[src/rtl/uart_tx_ctrl.sv]
// UART transmit sequencer: pops bytes from the TX FIFO and sends start, 8 data bits LSB-first, optional parity, 1/2 stops.
// Optional parity stage is compiled in when UART_TX_PARITY_EN is defined.
module uart_tx_ctrl #(
  parameter int DIV_W = 16
) (
  input  logic             clock,
  input  logic             reset,
  input  logic [DIV_W-1:0] baud_div,
  input  logic             stop2,
  input  logic             tx_en,
  input  logic             tx_fifo_empty,
  input  logic [7:0]       tx_data,
`ifdef UART_TX_PARITY_EN
  input  logic             parity_en,
  input  logic             parity_odd,
`endif
  output logic             tx_fifo_rd_en,
  output logic             tx_serial,
  output logic             tx_busy,
  output logic             tx_done
);

  typedef enum logic [2:0] {
    S_IDLE   = 3'd0,
    S_START  = 3'd1,
    S_DATA   = 3'd2,
`ifdef UART_TX_PARITY_EN
    S_PARITY = 3'd3,
`endif
    S_STOP   = 3'd4
  } state_t;

`ifdef UART_TX_PARITY_EN
  function automatic logic frame_parity(input logic [7:0] data, input logic odd);
    return (^data) ^ odd;
  endfunction
`endif

  state_t           state_r, state_next_s;
  logic [DIV_W-1:0] cnt_r, cnt_next_s;
  logic [DIV_W-1:0] div_r, div_next_s, div_load_s;
  logic [2:0]       bit_cnt_r, bit_cnt_next_s;
  logic [7:0]       shift_r, shift_next_s;
  logic             stop2_r, stop2_next_s;
  logic             serial_r, serial_next_s;
  logic             busy_r, busy_next_s;
  logic             done_r, done_next_s;
  logic             load_s;
  logic             period_end_s;
`ifdef UART_TX_PARITY_EN
  logic             par_en_r, par_en_next_s;
  logic             par_bit_r, par_bit_next_s;
`endif

  // A frame loads only from IDLE; reset also blocks the pop so a reset cycle never consumes a byte.
  assign load_s       = (state_r == S_IDLE) && tx_en && !tx_fifo_empty && !reset;
  assign div_load_s   = (baud_div < DIV_W'(2)) ? DIV_W'(2) : baud_div;
  assign period_end_s = (cnt_r == (div_r - DIV_W'(1)));

  assign tx_fifo_rd_en = load_s;
  assign tx_serial     = serial_r;
  assign tx_busy       = busy_r;
  assign tx_done       = done_r;

  // State and datapath registers.
  always_ff @(posedge clock) begin
    if (reset) begin
      state_r   <= S_IDLE;
      cnt_r     <= {DIV_W{1'b0}};
      div_r     <= DIV_W'(2);
      bit_cnt_r <= 3'd0;
      shift_r   <= 8'h00;
      stop2_r   <= 1'b0;
      serial_r  <= 1'b1;
      busy_r    <= 1'b0;
      done_r    <= 1'b0;
`ifdef UART_TX_PARITY_EN
      par_en_r  <= 1'b0;
      par_bit_r <= 1'b0;
`endif
    end else begin
      state_r   <= state_next_s;
      cnt_r     <= cnt_next_s;
      div_r     <= div_next_s;
      bit_cnt_r <= bit_cnt_next_s;
      shift_r   <= shift_next_s;
      stop2_r   <= stop2_next_s;
      serial_r  <= serial_next_s;
      busy_r    <= busy_next_s;
      done_r    <= done_next_s;
`ifdef UART_TX_PARITY_EN
      par_en_r  <= par_en_next_s;
      par_bit_r <= par_bit_next_s;
`endif
    end
  end

  // Next-state and counter sequencing.
  always_comb begin
    state_next_s   = state_r;
    cnt_next_s     = cnt_r + DIV_W'(1);
    div_next_s     = div_r;
    bit_cnt_next_s = bit_cnt_r;
    shift_next_s   = shift_r;
    stop2_next_s   = stop2_r;
    done_next_s    = 1'b0;
`ifdef UART_TX_PARITY_EN
    par_en_next_s  = par_en_r;
    par_bit_next_s = par_bit_r;
`endif
    case (state_r)
      S_IDLE: begin
        cnt_next_s = {DIV_W{1'b0}};
        if (load_s) begin
          state_next_s   = S_START;
          shift_next_s   = tx_data;
          div_next_s     = div_load_s;
          stop2_next_s   = stop2;
          bit_cnt_next_s = 3'd0;
`ifdef UART_TX_PARITY_EN
          par_en_next_s  = parity_en;
          par_bit_next_s = frame_parity(tx_data, parity_odd);
`endif
        end else begin
          state_next_s = S_IDLE;
        end
      end
      S_START: begin
        if (period_end_s) begin
          cnt_next_s   = {DIV_W{1'b0}};
          state_next_s = S_DATA;
        end else begin
          state_next_s = S_START;
        end
      end
      S_DATA: begin
        if (period_end_s) begin
          cnt_next_s   = {DIV_W{1'b0}};
          shift_next_s = {1'b0, shift_r[7:1]};
          if (bit_cnt_r == 3'd7) begin
            bit_cnt_next_s = 3'd0;
`ifdef UART_TX_PARITY_EN
            state_next_s   = par_en_r ? S_PARITY : S_STOP;
`else
            state_next_s   = S_STOP;
`endif
          end else begin
            bit_cnt_next_s = bit_cnt_r + 3'd1;
          end
        end else begin
          state_next_s = S_DATA;
        end
      end
`ifdef UART_TX_PARITY_EN
      S_PARITY: begin
        if (period_end_s) begin
          cnt_next_s   = {DIV_W{1'b0}};
          state_next_s = S_STOP;
        end else begin
          state_next_s = S_PARITY;
        end
      end
`endif
      S_STOP: begin
        // The bit counter doubles as the stop-bit index.
        if (period_end_s) begin
          cnt_next_s = {DIV_W{1'b0}};
          if (stop2_r && (bit_cnt_r == 3'd0)) begin
            bit_cnt_next_s = 3'd1;
          end else begin
            bit_cnt_next_s = 3'd0;
            state_next_s   = S_IDLE;
            done_next_s    = 1'b1;
          end
        end else begin
          state_next_s = S_STOP;
        end
      end
      default: begin
        state_next_s   = S_IDLE;
        cnt_next_s     = {DIV_W{1'b0}};
        bit_cnt_next_s = 3'd0;
      end
    endcase
  end

  // Line level and busy flag for the upcoming state, so both outputs come straight from flops.
  always_comb begin
    serial_next_s = 1'b1;
    busy_next_s   = 1'b1;
    case (state_next_s)
      S_IDLE: begin
        serial_next_s = 1'b1;
        busy_next_s   = 1'b0;
      end
      S_START:  serial_next_s = 1'b0;
      S_DATA:   serial_next_s = shift_next_s[0];
`ifdef UART_TX_PARITY_EN
      S_PARITY: serial_next_s = par_bit_next_s;
`endif
      S_STOP:   serial_next_s = 1'b1;
      default: begin
        serial_next_s = 1'b1;
        busy_next_s   = 1'b0;
      end
    endcase
  end

endmodule

[config.mk]
export PLATFORM = asap7
export DESIGN_NAME = uart_tx_ctrl
export DESIGN_NICKNAME = d
export VERILOG_FILES = /design/src/rtl/uart_tx_ctrl.sv
export SDC_FILE = /design/constraint.sdc
export NUM_CORES = 1
export LEC_CHECK = 0
export BUFFER_PORTS_ARGS = -buffer_cell BUFx2_ASAP7_75t_R
export CORE_AREA = 0.8 0.8 9.8 10
export CORNER = WC
export DETAILED_ROUTE_END_ITERATION = 10
export DIE_AREA = 0 0 10.6 10.8
export PLACE_DENSITY = 0.82
export RECOVER_POWER = 25
export REMOVE_ABC_BUFFERS = 1
export SETUP_SLACK_MARGIN = 40.0
export SYNTH_ARGS = -nofsm -noshare
export SYNTH_HDL_FRONTEND = slang
export SYNTH_SLANG_ARGS = --single-unit
[constraint.sdc]
# times in ps, capacitances in fF
create_clock -name clock -period 660 [get_ports clock]
set_input_delay 99 -clock clock [delete_from_list [all_inputs] [get_ports clock]]
set_output_delay 99 -clock clock [all_outputs]
set_load 3 [all_outputs]
### After elaboration in Yosys (flattened, before gate mapping)

Cells that the tools add are included.

| word-level totals | value |
|---|---|
| RAM bits | 0 |
| flip-flop bits (word level) | 50 |
| bits in latches | 0 |
| memories kept | 0 |
| output and inout port bits | 4 |
| logic and storage cells | 65 |
| ROM bits | 0 |

| operators by class | value |
|---|---|
| shifts and indexed selects | 0 |
| bitwise logic cells | 4 |
| divide/modulo/power cells | 0 |
| multipliers | 0 |
| reductions and logical operators | 16 |
| multiplexer cells | 20 |
| magnitude comparators | 1 |
| add/subtract/negate cells | 3 |
| eq/ne operators | 11 |

Operators by type and width:

| kind | count |
|---|---|
| $mux 3 | 8 |
| $pmux 3 s4 | 2 |
| $add 16x1->16 const B | 1 |
| $eq 16x16->1 | 1 |
| $lt 16x2->1 const B | 1 |
| $mux 16 | 1 |
| $mux 8 | 2 |
| $pmux 8 s2 | 1 |
| $sub 16x1->16 const B | 1 |
| $reduce_or 3->1 | 4 |
| $eq 3x3->1 const B | 3 |
| $eq 3x1->1 const B | 2 |
| $eq 3x2->1 const B | 2 |
| $logic_not 3->1 | 2 |
| $ne 2x2->1 const B | 3 |
| $logic_and 1x1->1 | 4 |
| $mux 1 | 4 |
| $not 1->1 | 4 |
| $reduce_and 4->1 | 1 |
| $add 3x1->3 const B | 1 |
| $reduce_and 3->1 | 1 |
| $logic_not 1->1 | 2 |
| $mux 2 | 1 |
| $pmux 1 s2 | 1 |
| other kinds (2) | 2 |

### Longest topological paths before layout

Gate-level depths: netlist of run 1.

| depth | value |
|---|---|
| depth in word-level cells | 9 |
| depth in mapped cells | 11 |
| gate-level depth less buffers | 8 |

### Least setup slack after synthesis of run 1

OpenSTA, ideal clock, no wires.

| timing path | value |
|---|---|
| kind | reg2reg |
| start | reg cnt_r[1] |
| end | reg cnt_r[15] |
| data required time | 630.9 ps |
| stages on the path, launching flop included | 9 |
| clock period less this slack | 568.7 ps |
| arrival | 539.6 ps |
| path slack | 91.3 ps |
| cells stage by stage | DFFHQNx1 -> OR5x1 -> OR3x1 -> OR3x1 -> OR3x1 -> OR3x1 -> OR2x2 -> OAI21x1 -> AND3x2 |

| on the way | value |
|---|---|
| word-level cells in the longest chain between the ends | 2 |
| elaborated cells between the ends (all ways) | 3 |
| classes of those cells | add/sub: 1; eq/ne: 1; reduce/logical: 1 |

RTL lines:

| item | line | source |
|---|---|---|
| start, declared | 40 | `logic [DIV_W-1:0] cnt_r, cnt_next_s;` |
| start signal, assigned | 69 | `cnt_r <= {DIV_W{1'b0}};` |
| start signal, assigned | 83 | `cnt_r <= cnt_next_s;` |
| parallel branches: the longest is 2 deep, another holds $add 16x1->16 | n/a |  |

Parallel ways; which one is timed is not known.
A chain may end at the register's enable or synchronous reset.

### Final worst setup path of run 1

| timing path | value |
|---|---|
| start | reg cnt_r[2] |
| end | reg cnt_r[15] |

The elaborated chain is that of the path after synthesis.

==> key figures, run 1 <==
Run status
  • Status: finished, violations left
  • Failing checks: slew limit

GRT
  • Aggregate global routing overflow: 0
  • GRT Total Usage: 8.208%
  • Pin count of the biggest net entering global routing: 28
  • Vias in the first global route: 2770
  • First-pass GRT wire length: 1215 um

Clocking
  • Worst skew pair latency: 88 ps
  • H-tree Lvls: 2
  • Num Clock Sinks: 50
  • Clk slew on worst S/H paths: 76 ps
  • Root buf cell: BUFx2
  • Max Buffers Root-to-Sink: 2
  • Hold-fix buffers at CTS: 0
  • CTS tree: built
  • Number of CTS-inserted buffers: 5

Final layout
  • Most frequent cells in the layout: DFFHQNx1, BUFx2, AND3x1
  • Finished Layout Cells: 430
  • Antenna cells: 0
  • Fin util: 58.33%
  • Area Overhead vs Synth: 11.03%
  • Fraction of layout cells with a size suffix above 1: 40.06%
  • Commonest non-fill, non-tap cell in the layout: DFFHQNx1
  • Final nets: 390

Pwr
  • Lkg Pwr: 613.6 nW
  • Max rail drop VDD: 1.230 mV
  • PwrDens: 3559 mW/mm2

Routing
  • Vias per std cell: 6.900
  • DR pass1 iterations: 3
  • Post-DRT Antenna Nets: 0
  • Post-Route WL: 751 um
  • Starting DRT DRC Count: 49
  • DR vias: 2967
  • Drt wl/cell: 1.747 um
  • Drt drc: 0

Timing
  • Slew Viols, Final: 28
  • Final hold violations: 0
  • Max transition margin: -9.494%
  • Fmax: 1648 MHz
  • Unrepaired setup endpoints after global routing: false
  • Final period util: 91.94%
  • Tmin final: 606.8 ps
  • Clk_skew: 11.16 ps
  • Slew @ Worst Pin: 350.4 ps
  • Worst Hold Margin: 33.93 ps
  • Final setup fails: 0

Placement
  • Dpl cells: 415
  • Placed wire-length estimate: 567.1 um
  • # port buffers: 32
  • Routability Congestion: 0.5615

Job
  • Max-cap violations: 0

Floorplan
  • DIE WIDTH: 10.60 um
  • Core footprint: 82.29 um2
  • DIE HEIGHT: 10.80 um
  • Num ports: 33
  • Row cnt: 34
  • Initial cell density of the core: 52.53%
  • Die area: 114.5 um2

Setup path
  • Worst path arrival time: 672 ps
  • Worst Path Max Fanout: 4
  • Crit Path Category: reg -> reg
  • CP Capture Type: flip-flop
  • Critical path launch point type: flip-flop
  • Reg2reg path depth: 8
  • Critical Path RT: 725 ps
  • Top cell by count, worst path: OR3x1
  • Worst path max stage delay: 114 ps
  • CP Cell Sequence: OR5x1 > OR3x1 > OR3x1 > OR3x1 > OR3x1 > OR2x2 > OAI21x1 > AND3x2
  • Slowest-stage cell, CP: DFFHQNx1

Synth
  • Sequential-to-total area share from yosys stat: 33.73%
  • Synth Warn #: 1
  • Syn Area/Cell: 0.1310 um2
  • Yosys reg bits: 50
  • Synth top area cells: DFFHQNx1, AND3x1, OAI21x1
  • Post-Syn Instances: 330
  • Synth async-reset ratio: 0%
  • Mapped Area: 43.23 um2
  • Cell variety after synth: 36
  • Synth top area share: 33.73%
  • Synth area leader: DFFHQNx1
  • Ys flop type: DFFHQNx1

Hold path
  • Cell count of the worst hold path: 2
  • Hold WC Path Type: in -> reg
-- cell type report --
type | count | area [um2]
Inverter | 29 | 1.268
Timing Repair Buffer | 43 | 3.149
Sequential cell | 50 | 14.59
Fill cell | 425 | 34.29
Clock inverter | 1 | 0.1021
Clock buffer | 7 | 1.006
Multi-Input combinational cell | 232 | 25.89
Tap cell | 68 | 1.983
-- worst paths after layout --
kind / from / to / slack, ps
worst max-delay path: cnt_r[2]$_SDFF_PP0_ / cnt_r[15]$_SDFF_PP0_ / 53
worst min-delay path: stop2 / stop2_r$_SDFFE_PP0P_ / 34
worst max register to register: cnt_r[2]$_SDFF_PP0_ / cnt_r[15]$_SDFF_PP0_ / 53
worst min register to register: div_r[15]$_SDFFE_PP0P_ / div_r[15]$_SDFFE_PP0P_ / 101
-- cell families (layout without fill, tap and decap cells) --
family          count (synthesis)  in the layout  synth area share [%]
compound gates                 86             86                 22.83
xor+xnor                       27             27                 10.05
buf+inv                        48             80                 6.374
flops                          50             50                 33.73
simple gates                  119            119                 27.02
-- flip-flops by register name (all words and copies together), names as in the netlist --
| register | count |
|---|---|
| shift_r | 8 |
| bit_cnt_r | 3 |
| tx_busy | 1 |
| cnt_r | 16 |
| tx_serial | 1 |
| tx_done | 1 |
| state_r | 3 |
| div_r | 16 |
| stop2_r | 1 |
-- synth_stat cells, types with 3 or more instances --
| cell type | count |
|---|---|
| AND2x2 | 12 |
| NAND2x1 | 16 |
| AND3x1 | 32 |
| NOR2x1 | 7 |
| BUFx2 | 14 |
| OR4x1 | 5 |
| AO21x1 | 9 |
| OA21x2 | 25 |
| OA211x2 | 12 |
| AO32x1 | 8 |
| OR3x1 | 13 |
| DFFHQNx1 | 50 |
| XOR2x2 | 15 |
| NOR3x1 | 3 |
| XNOR2x2 | 11 |
| NAND3x1 | 4 |
| BUFx3 | 4 |
| OR2x2 | 9 |
| INVx1 | 29 |
| OR5x1 | 3 |
| AND4x1 | 7 |
| OAI21x1 | 22 |
-- critical path, delay by kind of cell (launching register included) --
family | cells | cell delay (ps)
simple gates | 7 | 450
compound gates | 1 | 20
flops | 1 | 114
-- where the power goes --
part	switching (mW)	total, mW	internal, mW	leakage (nW)
Sequential	0.00517	0.0821	0.0768	132
Clock	0.0236	0.0476	0.0240	20.6
Combinational	0.0186	0.0411	0.0221	461
Total	0.0473	0.171	0.123	614
-- metrics by stage --
| step | cell area [um2] | setup WS [ps] | setup TNS, ps | power [mW] |
|---|---|---|---|---|
| after floorplan | 41.74 | -20.51 | -158.8 | 0.1180 |
| after global placement | 46.38 | 71.19 | 0 | 0.1247 |
| after detailed placement | 46.38 | 64.97 | 0 | 0.1251 |
| after CTS | 47.49 | 48.74 | 0 | 0.1702 |
| after global routing | 48.00 | 40.63 | 0 | 0.1756 |
| final | 48.00 | 53.18 | 0 | 0.1708 |
-- what timing repair did --
| item | CTS | global route |
|---|---|---|
| setup buffers | 0 | 7 |
| setup endpoints to repair | 0 | 5 |
| gates resized for setup | 0 | 1 |
-- layer usage --
layer  routed length (um)  up-vias  global-route usage (%)
M1                      -     1223                       -
M2                    298     1585                   17.84
M3                    379      137                   17.85
M4                     59       22                   2.283
M5                     14        0                   1.691
M6                      0        0                       0
M7                      0        -                       0
Power figures use the tool's default switching activity.
==> run 2: changes to the inputs <==
CORE_AREA = 0.8 0.8 9.9 10.1   (was 0.8 0.8 9.8 10)
DIE_AREA = 0 0 10.7 10.9   (was 0 0 10.6 10.8)
PLACE_DENSITY = default   (was 0.82)
PLACE_DENSITY_LB_ADDON = 0.1   (was default)
clock period = 503 ps   (was 660 ps; I/O delays follow)
==> key figures, run 2 (synthesis gave the netlist of run 1 again) <==
Run status
  • Status: finished, violations left
  • Failing checks: setup timing

Routing
  • Drt wl/cell: 1.698 um (-2.8%)
  • DR vias: 3230 (+8.9%)
  • Vias per std cell: 6.687 (-3.1%)
  • Starting DRT DRC Count: 57 (+16%)
  • Post-DRT Antenna Nets: 0 (unchanged)
  • DR pass1 iterations: 3 (unchanged)
  • Post-Route WL: 820 um (+9.2%)
  • Drt drc: 0 (unchanged)

Final layout
  • Final nets: 444 (+14%)
  • Antenna cells: 0 (unchanged)
  • Biggest regs: cnt_r: 16 flops, div_r: 16 flops, shift_r: 8 flops
  • Most frequent cells in the layout: BUFx2, DFFHQNx1, AND3x1
  • Fraction of layout cells with a size suffix above 1: 47.95% (+7.9 points)
  • Commonest non-fill, non-tap cell in the layout: BUFx2
  • Area Overhead vs Synth: 20.57%
  • Finished Layout Cells: 483 (+12%)

Timing
  • Tmin final: 523.9 ps (-82.96 ps)
  • Final setup fails: 29 (+29)
  • Slew Viols, Final: 0 (-100%)
  • Final period util: 104.1% (+12 points)
  • Worst Hold Margin: 17.36 ps (-16.57 ps)
  • Unrepaired setup endpoints after global routing: true
  • Fmax: 1909 MHz (+16%)
  • Clk_skew: 8.613 ps (-2.543 ps)
  • Final hold violations: 0 (unchanged)
  • Max transition margin: 60.55% (+70 points)
  • Slew @ Worst Pin: 126.2 ps (-224.1 ps)
  • Final WS setup: -20.86 ps (-74.04 ps)

Clocking
  • Worst skew pair latency: 83 ps (-5 ps)
  • H-tree Lvls: 2 (unchanged)
  • Max Buffers Root-to-Sink: 2 (unchanged)
  • Number of CTS-inserted buffers: 5 (unchanged)
  • Clk slew on worst S/H paths: 64 ps (-12 ps)
  • CTS tree: built
  • Root buf cell: BUFx2
  • Num Clock Sinks: 50 (unchanged)

GRT
  • M4 GRT Util: 2.021% (-0.26 points)
  • Aggregate global routing overflow: 0 (unchanged)
  • Layer carrying the most global-route usage: M3
  • GR Util M3: 19.60% (+1.8 points)
  • Vias in the first global route: 3060 (+10%)
  • GRT Total Usage: 8.834% (+0.63 points)
  • First-pass GRT wire length: 1336 um (+10%)
  • GRT M2 Usage: 18.54% (+0.71 points)
  • Pin count of the biggest net entering global routing: 21 (-25%)

Setup path
  • Crit path buffers/inverters: 1 (+1)
  • Worst Path Max Fanout: 4 (unchanged)
  • Slowest-stage cell, CP: DFFHQNx1
  • Worst path arrival time: 608 ps (-64 ps)
  • Cell depth of the worst setup path: 9 (+1)
  • Dominant delay contributor by cell family on the critical path: compound AO/OA/AOI/OAI gates
  • CP Cell Sequence: AND3x1 > AND4x1 > XOR2x2 > AO32x1 > BUFx3 > AO31x2 > OA211x2 > OA211x2 > AO21x1
  • Top cell by count, worst path: OA211x2
  • Worst path max stage delay: 110 ps (-4 ps)
  • Reg2reg path depth: 9 (+1)
  • CP Capture Type: flip-flop
  • Crit Path Category: reg -> reg
  • Critical path launch point type: flip-flop
  • Critical Path RT: 587 ps (-138 ps)

Pwr
  • Tot Pwr: 0.2115 mW (+24%)
  • PwrDens: 4058 mW/mm2 (+14%)
  • Lkg Pwr: 706.7 nW (+15%)
  • Max rail drop VDD: 1.437 mV (+17%)

Placement
  • Dpl cells: 468 (+13%)
  • # port buffers: 32 (unchanged)
  • Routability Congestion: 0.5495 (-2.1%)
  • Placed wire-length estimate: 631.1 um (+11%)

Floorplan
  • Core footprint: 83.28 um2 (+1.2%)
  • Num ports: 33 (unchanged)
  • Row cnt: 34 (unchanged)
  • Initial cell density of the core: 51.91% (-0.63 points)
  • DIE HEIGHT: 10.90 um (+0.93%)
  • DIE WIDTH: 10.70 um (+0.94%)
  • Die area: 116.6 um2 (+1.9%)

Hold path
  • Hold WC Path Type: in -> reg
  • Cell count of the worst hold path: 2 (unchanged)

Job
  • Max-cap violations: 0 (unchanged)
==> run 2: cell count changes in the layout (fill, tap and decap cells not counted), moves of 2 or more <==
cell | previous run | this run
AND2x2 | 12 | 10
BUFx3 | 1 | 14
BUFx2 | 47 | 85
BUFx6f | 0 | 5
AND2x4 | 0 | 2
==> run 2: where the power goes <==
| part | total [mW] | switching (mW) | internal, mW |
|---|---|---|---|
| registers | 0.105 | 0.00473 | 0.101 |
| clock network | 0.0377 | 0.0267 | 0.0110 |
| logic | 0.0683 | 0.0294 | 0.0384 |
| total | 0.212 | 0.0608 | 0.150 |
==> run 2: timing repair <==
item | CTS | global route
setup buffers | 7 | 0
pin swaps | 18 | 3
endpoints found under the setup margin | 34 | 34
cloned | 1 | 0
hold buffers | 0 | 0
gates resized for setup | 14 | 3
==> run 2: final timing paths <==
check | startpoint | endpoint | slack (ps)
setup / recovery | div_r[7]$_SDFFE_PP0P_ | tx_serial$_SDFF_PP1_ | -21
setup reg to reg | div_r[7]$_SDFFE_PP0P_ | tx_serial$_SDFF_PP1_ | -21
hold / removal | stop2 | stop2_r$_SDFFE_PP0P_ | 17
hold reg to reg | div_r[15]$_SDFFE_PP0P_ | div_r[15]$_SDFFE_PP0P_ | 102
==> run 2: stage by stage <==
step	TNS, ps	cell area, um2	setup slack [ps]	util, %
6_report	-307.7	52.12	-20.86	62.59
5_1_grt	-778.5	52.12	-32.71	62.59
3_3_place_gp	-275.8	50.45	-22.01	60.57
3_5_place_dp	-415.0	50.45	-25.20	60.57
4_1_cts	-314.8	52.11	-20.54	62.57
2_1_floorplan	-3255	41.74	-154.0	-
==> run 2: cell type report <==
| class | count | area, um2 |
|---|---|---|
| sequential | 50 | 14.58 |
| fill | 475 | 31.16 |
| clock buffer | 7 | 0.5103 |
| timing repair buffer | 97 | 7.640 |
| tap | 68 | 1.983 |
| multi-input combinational | 232 | 26.13 |
| inverter | 29 | 1.283 |
==> run 2: layer usage <==
layer | vias to the layer above | part of all wire (%) | wire, um
M3 | 103 | 54 | 439
M6 | 0 | 0 | 0
M2 | 1772 | 39 | 319
M4 | 25 | 4.5 | 37
M1 | 1330 | - | -
M5 | 0 | 2.8 | 23
M7 | - | 0 | 0
==> run 2: worst reg2reg max path, delay by kind of cell, from the launching register on <==
family / cells / stage delay (ps)
compound gates: 5 / 231
flops: 1 / 110
simple gates: 2 / 104
xor+xnor: 1 / 42
buf+inv: 1 / 39
==> run 3: changes to the inputs <==
CORE_AREA = 0.8 0.8 9.8 10   (was 0.8 0.8 9.9 10.1)
DIE_AREA = 0 0 10.6 10.8   (was 0 0 10.7 10.9)
clock period = 500 ps   (was 503 ps; I/O delays follow)
==> key figures, run 3 (synthesis gave the netlist of run 1 again) <==
Run status
  • Status: finished, violations left
  • Failing checks: setup timing

Timing
  • Slew @ Worst Pin: 140.9 ps (+14.65 ps)
  • Tmin final: 525.6 ps (+1.729 ps)
  • Final setup fails: 31 (+6.9%)
  • Unrepaired setup endpoints after global routing: true
  • Final hold violations: 0 (unchanged)
  • Final period util: 105.1% (+0.97 points)
  • Fmax: 1903 MHz (-0.33%)
  • Slew Viols, Final: 0 (unchanged)
  • Final WS setup: -25.59 ps (-4.729 ps)
  • Max transition margin: 55.97% (-4.6 points)
  • Clk_skew: 11.38 ps (+2.763 ps)

Routing
  • Post-DRT Antenna Nets: 0 (unchanged)
  • DR vias: 3217 (-0.40%)
  • Drt drc: 0 (unchanged)
  • DR WL M4: 46 um (+24%)
  • Vias per std cell: 6.647 (-0.61%)
  • DR WL M3: 442 um (+0.68%)
  • Post-Route WL: 827 um (+0.85%)
  • Drt wl/cell: 1.709 um (+0.65%)
  • DR pass1 iterations: 4 (+1)
  • M2 wire length: 317 um (-0.63%)
  • Starting DRT DRC Count: 80 (+40%)

Final layout
  • Antenna cells: 0 (unchanged)
  • Fraction of layout cells with a size suffix above 1: 48.56% (+0.61 points)
  • Finished Layout Cells: 484 (+0.21%)
  • Most frequent cells in the layout: BUFx2, DFFHQNx1, AND3x1
  • Filler cells: 475 (unchanged)
  • Multi-input combinational cell area: 26.38 um2 (+0.95%)
  • Commonest non-fill, non-tap cell in the layout: BUFx2
  • Register area: 14.58 um2 (unchanged)
  • Biggest regs: cnt_r: 16 flops, div_r: 16 flops, shift_r: 8 flops
  • Final nets: 444 (unchanged)
  • Area Overhead vs Synth: 22.93%

Hold path
  • Hold WC Path Type: in -> reg
  • Cell count of the worst hold path: 2 (unchanged)

Setup path
  • Critical path launch point type: flip-flop
  • Critical Path RT: 568 ps (-19 ps)
  • Worst path arrival time: 594 ps (-14 ps)
  • Worst Path Max Fanout: 9 (+5)
  • Reg2reg path depth: 9 (unchanged)
  • CP Capture Type: flip-flop
  • Crit Path Category: reg -> reg

Floorplan
  • Num ports: 33 (unchanged)
  • DIE WIDTH: 10.60 um (-0.93%)
  • Initial cell density of the core: 52.53% (+0.63 points)
  • Die area: 114.5 um2 (-1.8%)
  • DIE HEIGHT: 10.80 um (-0.92%)
  • Row cnt: 34 (unchanged)
  • Core footprint: 82.29 um2 (-1.2%)

Job
  • Max-cap violations: 0 (unchanged)

Pwr
  • Logic pwr share: 29.4% (-2.9 points)
  • Lkg Pwr: 730.7 nW (+3.4%)
  • Switch share: 27.00% (-1.7 points)
  • Clk pwr share: 26.4% (+8.6 points)
  • PwrDens: 4513 mW/mm2 (+11%)
  • Flop pwr share: 44.2% (-5.7 points)
  • Tot Pwr: 0.2398 mW (+13%)
  • Internal power: 0.1743 mW (+16%)
  • Total net switching power: 0.06476 mW (+6.5%)
  • Max rail drop VDD: 1.242 mV (-14%)

Clocking
  • Hold-fix buffers at CTS: 0 (unchanged)
  • Root buf cell: BUFx2
  • Max Buffers Root-to-Sink: 2 (unchanged)
  • Num Clock Sinks: 50 (unchanged)
  • Clk slew on worst S/H paths: 72 ps (+8 ps)
  • CTS tree: built
  • Number of CTS-inserted buffers: 5 (unchanged)
  • H-tree Lvls: 2 (unchanged)
  • Worst skew pair latency: 88 ps (+5 ps)

GRT
  • First-pass GRT wire length: 1358 um (+1.6%)
  • Pin count of the biggest net entering global routing: 21 (unchanged)
  • Aggregate global routing overflow: 0 (unchanged)
  • Vias in the first global route: 3078 (+0.59%)
  • GRT Total Usage: 9.316% (+0.48 points)

Placement
  • # port buffers: 32 (unchanged)
  • Routability Congestion: 0.5590 (+1.7%)
  • Dpl cells: 470 (+0.43%)
  • Placed wire-length estimate: 649.2 um (+2.9%)
## run 3: changes by cell type in the layout (fill, tap and decap cells not counted), moves of 2 or more
cell	previous run	this run
BUFx2	85	82
BUFx3	14	12
BUFx4f	0	2
BUFx6f	5	7
## run 3: path summary, 6_finish.rpt
check,startpoint,to,slack [ps]
max reg2reg,div_r[1]$_SDFFE_PP1P_,cnt_r[5]$_SDFF_PP0_,-26
min reg2reg,div_r[15]$_SDFFE_PP0P_,div_r[15]$_SDFFE_PP0P_,102
min,stop2,stop2_r$_SDFFE_PP0P_,10
max,div_r[1]$_SDFFE_PP1P_,cnt_r[5]$_SDFF_PP0_,-26
## run 3: final cells by class
cell class / instances / area share [%]
clock buffers: 8 / 2.112
inverters: 29 / 2.414
multi-input cells: 232 / 49.63
flip-flops and latches: 50 / 27.43
well taps: 68 / 3.731
repair buffers: 97 / 14.68
## run 3: what timing repair did
item | 4_1_cts | 5_1_grt
pin swaps | 19 | 10
setup buffers | 5 | 1
gates resized for setup | 17 | 5
gates cloned | 0 | 0
endpoints found under the setup margin | 34 | 34
## run 3: stage by stage
stage	utilization [%]	worst slack, ps	hold slack, ps	setup TNS (ps)	area [um2]
2_1_floorplan	-	-156.5	68.00	-3382	41.74
3_3_place_gp	61.57	-22.85	103.4	-432.6	50.67
3_5_place_dp	61.57	-28.57	104.8	-501.5	50.67
4_1_cts	64.42	-26.36	8.304	-553.9	53.01
5_1_grt	64.58	-39.57	2.466	-983.2	53.14
6_report	64.58	-25.59	10.22	-518.8	53.14
## run 3: layer usage
layer / global-route usage [%] / part of all wire [%] / vias to the layer above
M7: 0 / 0 / -
M6: 0 / 0 / 0
M5: 2.029 / 2.5 / 0
M4: 1.927 / 5.6 / 30
M3: 21.25 / 53 / 141
M2: 19.61 / 38 / 1715
M1: - / - / 1331
## run 3: power groups by stage
| stage | Clock (mW) | Combinational, mW | Sequential [mW] |
|---|---|---|---|
| floorplan | 0 | 0.0439 | 0.112 |
| global placement | 0 | 0.0642 | 0.110 |
| detailed placement | 0 | 0.0645 | 0.111 |
| CTS | 0.0641 | 0.0704 | 0.106 |
| global route | 0.0667 | 0.0736 | 0.107 |
| finish | 0.0632 | 0.0705 | 0.106 |
## run 3: worst max-delay path: stages (launching register included)
cell      delay (ps)
DFFHQNx1         115
AND4x2            80
AND4x2            64
AOI211x1          19
OR2x2             46
AND2x4            38
NAND2x2           20
AND3x4            49
BUFx6f            34
AND3x1            37
